==> src/rtl/shift_align_stage.sv <==
// Two-stage exponent compare/swap and mantissa alignment stage with valid/ready flow control.
// Optional SHIFT_ALIGN_STICKY_EN folds the OR of shifted-out bits into bit 0 of mantis_aligned.
module shift_align_stage #(
  parameter int EXP_W = 8,
  parameter int MAN_W = 26
) (
  input  logic             clk,
  input  logic             rst,
  input  logic             in_valid,
  output logic             in_ready,
  input  logic [EXP_W-1:0] exp_A,
  input  logic [EXP_W-1:0] exp_B,
  input  logic [MAN_W-1:0] mantis_A,
  input  logic [MAN_W-1:0] mantis_B,
  output logic             out_valid,
  input  logic             out_ready,
  output logic             comp_code,
  output logic [EXP_W-1:0] exp_out,
  output logic [MAN_W-1:0] mantis_out,
  output logic [MAN_W-1:0] mantis_aligned,
  output logic [EXP_W-1:0] exp_diff
);

  function automatic logic [MAN_W-1:0] align_shift(input logic [MAN_W-1:0] m,
                                                   input logic [EXP_W-1:0] d);
    logic [MAN_W-1:0] sh;
    logic             sticky;
    if (32'(d) >= 32'(MAN_W)) begin
      sh     = '0;
      sticky = |m;
    end else begin
      sh     = m >> d;
      sticky = |(m & ~({MAN_W{1'b1}} << d));
    end
`ifdef SHIFT_ALIGN_STICKY_EN
    sh[0] = sh[0] | sticky;
`else
    sticky = 1'b0;
    sh[0]  = sh[0] | sticky;
`endif
    return sh;
  endfunction

  logic             s1_vld_q;
  logic             s1_comp_q;
  logic [EXP_W-1:0] s1_exp_q;
  logic [EXP_W-1:0] s1_diff_q;
  logic [MAN_W-1:0] s1_big_q;
  logic [MAN_W-1:0] s1_small_q;
  logic             s2_vld_q;

  logic             s2_adv;
  logic             s1_comp_d;
  logic [EXP_W-1:0] s1_exp_d;
  logic [EXP_W-1:0] s1_diff_d;
  logic [MAN_W-1:0] s1_big_d;
  logic [MAN_W-1:0] s1_small_d;
  logic [MAN_W-1:0] s2_aligned_d;

  // S2 frees up when empty or consumed; S1 moves on exactly when S2 advances.
  assign s2_adv    = !s2_vld_q || out_ready;
  assign in_ready  = !s1_vld_q || s2_adv;
  assign out_valid = s2_vld_q;

  always_comb begin
    s1_comp_d = (exp_A > exp_B) || ((exp_A == exp_B) && (mantis_A >= mantis_B));
    if (s1_comp_d) begin
      s1_exp_d   = exp_A;
      s1_diff_d  = exp_A - exp_B;
      s1_big_d   = mantis_A;
      s1_small_d = mantis_B;
    end else begin
      s1_exp_d   = exp_B;
      s1_diff_d  = exp_B - exp_A;
      s1_big_d   = mantis_B;
      s1_small_d = mantis_A;
    end
    s2_aligned_d = align_shift(s1_small_q, s1_diff_q);
  end

  always_ff @(posedge clk or posedge rst) begin
    if (rst) begin
      s1_vld_q <= 1'b0;
      s2_vld_q <= 1'b0;
    end else begin
      if (in_ready) s1_vld_q <= in_valid;
      if (s2_adv)   s2_vld_q <= s1_vld_q;
    end
  end

  // S1: compare/swap result
  always_ff @(posedge clk) begin
    if (in_ready && in_valid) begin
      s1_comp_q  <= s1_comp_d;
      s1_exp_q   <= s1_exp_d;
      s1_diff_q  <= s1_diff_d;
      s1_big_q   <= s1_big_d;
      s1_small_q <= s1_small_d;
    end
  end

  // S2: aligned result, held while stalled
  always_ff @(posedge clk or posedge rst) begin
    if (rst) begin
      comp_code      <= 1'b0;
      exp_out        <= '0;
      mantis_out     <= '0;
      mantis_aligned <= '0;
      exp_diff       <= '0;
    end else if (s2_adv && s1_vld_q) begin
      comp_code      <= s1_comp_q;
      exp_out        <= s1_exp_q;
      mantis_out     <= s1_big_q;
      mantis_aligned <= s2_aligned_d;
      exp_diff       <= s1_diff_q;
    end
  end

endmodule

==> config.mk <==
export PLATFORM = ihp-sg13g2
export DESIGN_NAME = shift_align_stage
export DESIGN_NICKNAME = d
export VERILOG_FILES = /design/src/rtl/shift_align_stage.sv
export SDC_FILE = /design/constraint.sdc
export NUM_CORES = 1
export LEC_CHECK = 0
export BUFFER_PORTS_ARGS = -buffer_cell sg13g2_buf_2
export CORE_ASPECT_RATIO = 0.9
export CORE_MARGIN = 22
export CORE_UTILIZATION = 28
export DETAILED_ROUTE_END_ITERATION = 12
export SLEW_MARGIN = 15
export SYNTH_ARGS = -nofsm -noshare
export SYNTH_HDL_FRONTEND = slang
export SYNTH_SLANG_ARGS = --single-unit
==> constraint.sdc <==
create_clock -name clk -period 2.1 [get_ports clk]
set_input_delay 0.315 -clock clk [delete_from_list [all_inputs] [get_ports clk]]
set_output_delay 0.315 -clock clk [all_outputs]
set_load 0.03 [all_outputs]
# After elaboration in Yosys (flattened, before gate mapping)
# Cells that the tools add are included.
[totals] ff_bits=140 input_bits=72 output_inout_bits=71 word_cells=32
[op_classes] addsub=2 n_lt_le_gt_ge=3 n_eq_ne=1 shift=1 mux=5 n_reduce_logical=8
[op_table] cell="two-way mux 26 bit" n=3
[op_table] cell=">= comparator 26 bit" n=1
[op_table] cell=">> shifter 26 x 8 -> 26 bit" n=1
[op_table] cell="two-way mux 8 bit" n=2
[op_table] cell="subtractor 8 bit" n=2
[op_table] cell="== test 8 bit" n=1
[op_table] cell=">= comparator 8 x 5 -> 1 bit (second input constant)" n=1
[op_table] cell="greater-than comparator 8 bit" n=1
[op_table] cell="logical AND 1 bit" n=3
[op_table] cell="logical OR 1 bit" n=3
[op_table] cell="logical NOT 1 bit" n=2

# Depth between registers and ports, before layout
[logic_depth] ltp_word=4 depth_mapped=15 mapped_depth_nobuf=10

# Worst setup path after synthesis
# OpenSTA, ideal clock, no wires.
[synth_timing] path_kind="input port to flip-flop" from="input port exp_A[2]" to="register s1_small_q[24]" setup_time_ps=122 arrival_ps=1776 required_time_ps=1978 setup_slack_ps=202 cell_stages=15 n_path_buf=5 cell_sequence="nand2b_2 buf_8 nand2b_2 a221oi_1 buf_4 nor4_2 nor4_2 a22oi_1 and2_1 buf_4 nor2_2 buf_8 buf_16 mux2_1 mux2_1"
[synth_between] elab_chain_len=4 word_cells_on_any_way=5 cone_classes="order compare (1); eq/ne (1); mux (1); reduce/logical (2)"
[synth_rtl] element="start: declaration" line_no="11" rtl="input logic [EXP_W-1:0] exp_A,"
[synth_rtl] element="branches (longest 2 deep; another with greater-than comparator 8 bit)"
[synth_rtl] element="logical OR 1 bit (*)" line_no="66" rtl="s1_comp_d = (exp_A > exp_B) || ((exp_A == exp_B) && (mantis_A >= mantis_B));"
[synth_rtl] element="two-way mux 26 bit (*)" line_no="67" rtl="if (s1_comp_d) begin"
[synth_rtl] element="end signal: assignment" line_no="98" rtl="s1_small_q <= s1_small_d;"
[synth_rtl] element="end: declaration" line_no="49" rtl="logic [MAN_W-1:0] s1_small_q;"
# Mark *: on every way between the ends.
# A chain may end at the register's enable or synchronous reset.

# Final worst setup path
[layout_timing] from="register s1_diff_q[1]" to="register mantis_aligned[4]"
[layout_between] elab_chain_len=2 word_cells_on_any_way=3 cone_classes="order compare (1); shift (1); mux (1)"
[layout_rtl] element="start: declaration" line_no="47" rtl="logic [EXP_W-1:0] s1_diff_q;"
[layout_rtl] element="start signal: assignment" line_no="96" rtl="s1_diff_q <= s1_diff_d;"
[layout_rtl] element=">> shifter 26 x 8 -> 26 bit or >= comparator 8 x 5 -> 1 bit (tied branches)" line_no="32, 28"
[layout_rtl] element="two-way mux 26 bit (*)" line_no="28" rtl="if (32'(d) >= 32'(MAN_W)) begin"
[layout_rtl] element="end signal: assignment" line_no="114" rtl="mantis_aligned <= s2_aligned_d;"
[layout_rtl] element="end: declaration" line_no="20" rtl="output logic [MAN_W-1:0] mantis_aligned,"
# Mark *: on every way between the ends. The rest lies on a longest branch, timed or not.

==> metrics.md <==
| Metric | Value |
|---|---|
| Yosys cell types | `36` |
| Number of rows in the core area | `58` |
| Reg-to-reg endpoint | `mantis_aligned[4]` |
| Share of power burned in combinational logic | `0.235` |
| Fraction of the core area covered by cells at the end of the flow | `0.3497` |
| Leftover overflow at the end of global routing | `0` |
| Worst slew margin relative to its limit | `0.8521` |
| RSZ-0062 raised after global routing | `no` |
| DR iter-0 viols | `267` |
| Post-CTS resize count | `0` |
| Register-to-Register Setup Slack | `0.38 ns` |
| Timing-limited maximum frequency | `0.5822 GHz` |
| Capturing element of the worst setup path | `mantis_aligned[4]` |
| Slew of the pin with the lowest slew margin | `0.3707 ns` |
| Cell chosen for the clock root | `buf_8` |
| Maximum Capacitance Violations | `0` |
| Clock slew at the register clock pins of the worst setup and hold paths | `0.02 ns` |
| Origin of the worst min-delay path | `in_valid` |
| Total power draw | `10.45 mW` |
| Average cell area after synthesis | `17.98 µm²` |
| Worst hold path type | `primary input to flip-flop` |
| Clk sinks | `140` |
| Hold Worst Slack | `0.1331 ns` |
| Routed wire length per instance | `30.83 µm` |
| Number of non-filler instances in the completed layout | `1159` |
| CP Max Fanout | `7` |
| Sequential-to-total area share from yosys stat | `0.4488` |
| Part of the power in registers | `0.454` |
| DRT Pass-1 Iters | `4` |
| Maximum number of pins on one net before global-route repair | `17` |
| Chip width | `290.3 µm` |
| FF+latch count, synth | `140` |
| Clock latency on the worst-skew pair | `0.38 ns` |
| Total via count after detailed routing | `6839` |
| Overall die area | `77100 µm²` |
| Worst hold path stage count | `2` |
| Layout-stage area growth over the synthesis result | `23.28%` |
| Count of placed standard cells including taps | `1098` |
| Max Buffers Root-to-Sink | `3` |
| Final number of setup-violating endpoints | `0` |
| Vias in the first global route | `7468` |
| TritonCTS Buffers | `49` |
| Startpoint class of the critical path | `flip-flop` |
| Slack of the critical path | `0.3823 ns` |
| Post-CTS Setup Repair Bufs | `0` |
| Setup TNS | `0 ns` |
| Number of synthesis warnings | `1` |
| Ant. Diodes | `0` |
| Final #Nets | `1221` |
| Number of max-fanout violations in the final report | `1` |
| Startpoint of the most critical register-to-register path | `s1_diff_q[1]` |
| Post-route cell area | `18840 µm²` |
| Die Height | `265.6 µm` |
| I/O Buffers | `142` |
| Post-synthesis instance total | `850` |
| Final worst path period share | `0.8179` |
| Setup Skew | `0.01945 ns` |
| Start-to-end type of the worst setup path | `flip-flop to flip-flop` |
| Worst setup slack before clock tree synthesis | `0.01031 ns` |
| Required time of the critical path | `2.33 ns` |
| Max-slew violation total from the final report | `0` |
| Post-DP Area | `17270 µm²` |
| Area of the mapped netlist | `15280 µm²` |
| Part of the total power dissipated in the clock network | `0.311` |
| Wire length of the first global-routing pass | `53370 µm` |
| Worst setup startpoint | `s1_diff_q[1]` |
| Post-route ant nets | `0` |
| Power density over cell area | `554.6 nW/µm²` |
| Starting Density | `0.2836` |
| Total I/O pin count | `143` |
| Number of cells on the worst reg-to-reg path | `10` |
| Number of antenna violations at the first check in global routing | `0` |
| Period minus WS final | `1.718 ns` |
| Gp weighted congestion | `0.5394` |
| Well-tap cell count | `0` |
| Half-perimeter wire length of the detailed placement result | `29350 µm` |
| Violations in the final reports | `max-fanout violations` |
| Clock tree from TritonCTS | `built` |
| Total count of hold-check failures in the final report | `0` |
| Peak supply drop | `0.005047 V` |
| Most frequent cells in the layout | `183 x mux2_1, 153 x buf_2, 140 x dfrbpq_1, 77 x buf_1, 72 x nand2_1` |
| Depth of the CTS H-tree | `5` |
| Arrival time of the worst setup path | `1.95 ns` |
| Kind of end point of the critical path | `flip-flop` |
| Number of hold buffers added after cts | `0` |
| Number of vias per cell after detailed routing | `5.901` |
| Commonest non-fill, non-tap cell in the layout | `mux2_1` |
| Area of the placeable core | `53880 µm²` |
| Fraction of layout cells with a size suffix above 1 | `0.1959` |
| Global-route usage over all layers | `0.06153` |
| Overall routed net length | `35740 µm` |
| Reported net switching power | `2.625 mW` |
| Internal power of the cells | `7.822 mW` |
| Leakage power summed over all cells | `2309 nW` |
| Run status | `complete, but fails checks` |
| Switching part of the total | `0.2512` |
| DRC violation count after routing | `0` |
[worst max-delay path, cell delays in order, from the launching register on]
cell and delay [ns]:
dfrbpq_1 0.25, buf_1 0.20, buf_1 0.20, mux2_1 0.14, nor2_1 0.04, nor3_1 0.18, a21o_1 0.19, nand2_1 0.07
o21ai_1 0.07, a22oi_1 0.12, o21ai_1 0.12
[registers in the layout, summed over array words and instances (netlist names)]
register        flops
out_valid           1
s1_vld_q            1
s1_exp_q            8
exp_out             8
s1_comp_q           1
comp_code           1
s1_small_q         26
mantis_aligned     26
s1_big_q           26
exp_diff            8
s1_diff_q           8
mantis_out         26
[logic make-up after synthesis]
logic type	after synthesis	share of synthesized area
other cells	1	0.0004749
compound gates	143	0.09243
xor+xnor	12	0.01140
buf+inv	95	0.05568
flops	140	0.4488
mux	191	0.2372
simple gates	268	0.1540
[Yosys cell counts]
| library cell | instances | area share |
|---|---|---|
| mux4_1 | 8 | 0.020 |
| nor4_1 | 5 | 0.0036 |
| a22oi_1 | 25 | 0.018 |
| tiehi | 1 | 0.00047 |
| nand2b_1 | 25 | 0.015 |
| inv_1 | 35 | 0.012 |
| a21o_1 | 9 | 0.0075 |
| nand2_1 | 72 | 0.034 |
| nand3b_1 | 5 | 0.0042 |
| nor2b_1 | 26 | 0.015 |
| xor2_1 | 6 | 0.0057 |
| nand3_1 | 32 | 0.019 |
| buf_16 | 3 | 0.0089 |
| mux2_1 | 183 | 0.22 |
| nand2_2 | 4 | 0.0028 |
| buf_1 | 43 | 0.020 |
| o21ai_1 | 65 | 0.039 |
| dfrbpq_1 | 140 | 0.45 |
| nand2b_2 | 5 | 0.0047 |
| nand4_1 | 3 | 0.0021 |
| buf_2 | 5 | 0.0030 |
| a21oi_2 | 1 | 0.00095 |
| a21oi_1 | 37 | 0.022 |
| or2_1 | 6 | 0.0036 |
| nor4_2 | 2 | 0.0028 |
| or3_1 | 1 | 0.00083 |
| nor2_1 | 45 | 0.021 |
| a221oi_1 | 6 | 0.0057 |
| buf_8 | 4 | 0.0062 |
| nor3_1 | 14 | 0.0083 |
| nor2_2 | 3 | 0.0021 |
| and2_1 | 12 | 0.0071 |
| xnor2_1 | 6 | 0.0057 |
| and3_1 | 6 | 0.0050 |
| or4_1 | 2 | 0.0019 |
| buf_4 | 5 | 0.0047 |
[metal layers]
| layer | wire [µm] | part of all wire | track usage | vias up |
|---|---|---|---|---|
| Metal3 | 17400 | 0.49 | 0.1079 | 105 |
| Metal4 | 521 | 0.015 | 0 | 6 |
| Metal5 | 44 | 0.0012 | 0 | - |
| Metal2 | 17770 | 0.50 | 0.1416 | 3092 |
| Metal1 | - | - | - | 3636 |
[power by group through the flow]
| stage | clock (mW) | combinational [mW] | sequential [mW] |
|---|---|---|---|
| floorplan | 0 | 1.39 | 5.00 |
| global placement | 0 | 2.45 | 4.76 |
| detailed placement | 0 | 2.47 | 4.78 |
| CTS | 3.31 | 2.48 | 4.75 |
| global route | 3.44 | 2.68 | 4.81 |
| finish | 3.25 | 2.46 | 4.74 |
[final cells by class]
| class | instances | area (µm²) |
|---|---|---|
| Fill cell | 3467 | 35040 |
| Multi-Input combinational cell | 614 | 7566 |
| Sequential cell | 140 | 6858 |
| Timing Repair Buffer | 240 | 2156 |
| Clock buffer | 49 | 1504 |
| Tie cell | 69 | 500.8 |
| Inverter | 35 | 190.5 |
| Clock inverter | 12 | 65.32 |
[worst min path at each step]
stage                         to  slack, ns
6_report                s1_vld_q       0.13
5_1_grt                 s1_vld_q        0.1
4_1_cts                 s1_vld_q       0.11
3_5_place_dp   mantis_aligned[6]       0.28
3_3_place_gp   mantis_aligned[9]       0.27
2_1_floorplan        s1_exp_q[6]       0.26
Note: power is estimated with default switching activity, not from simulation.
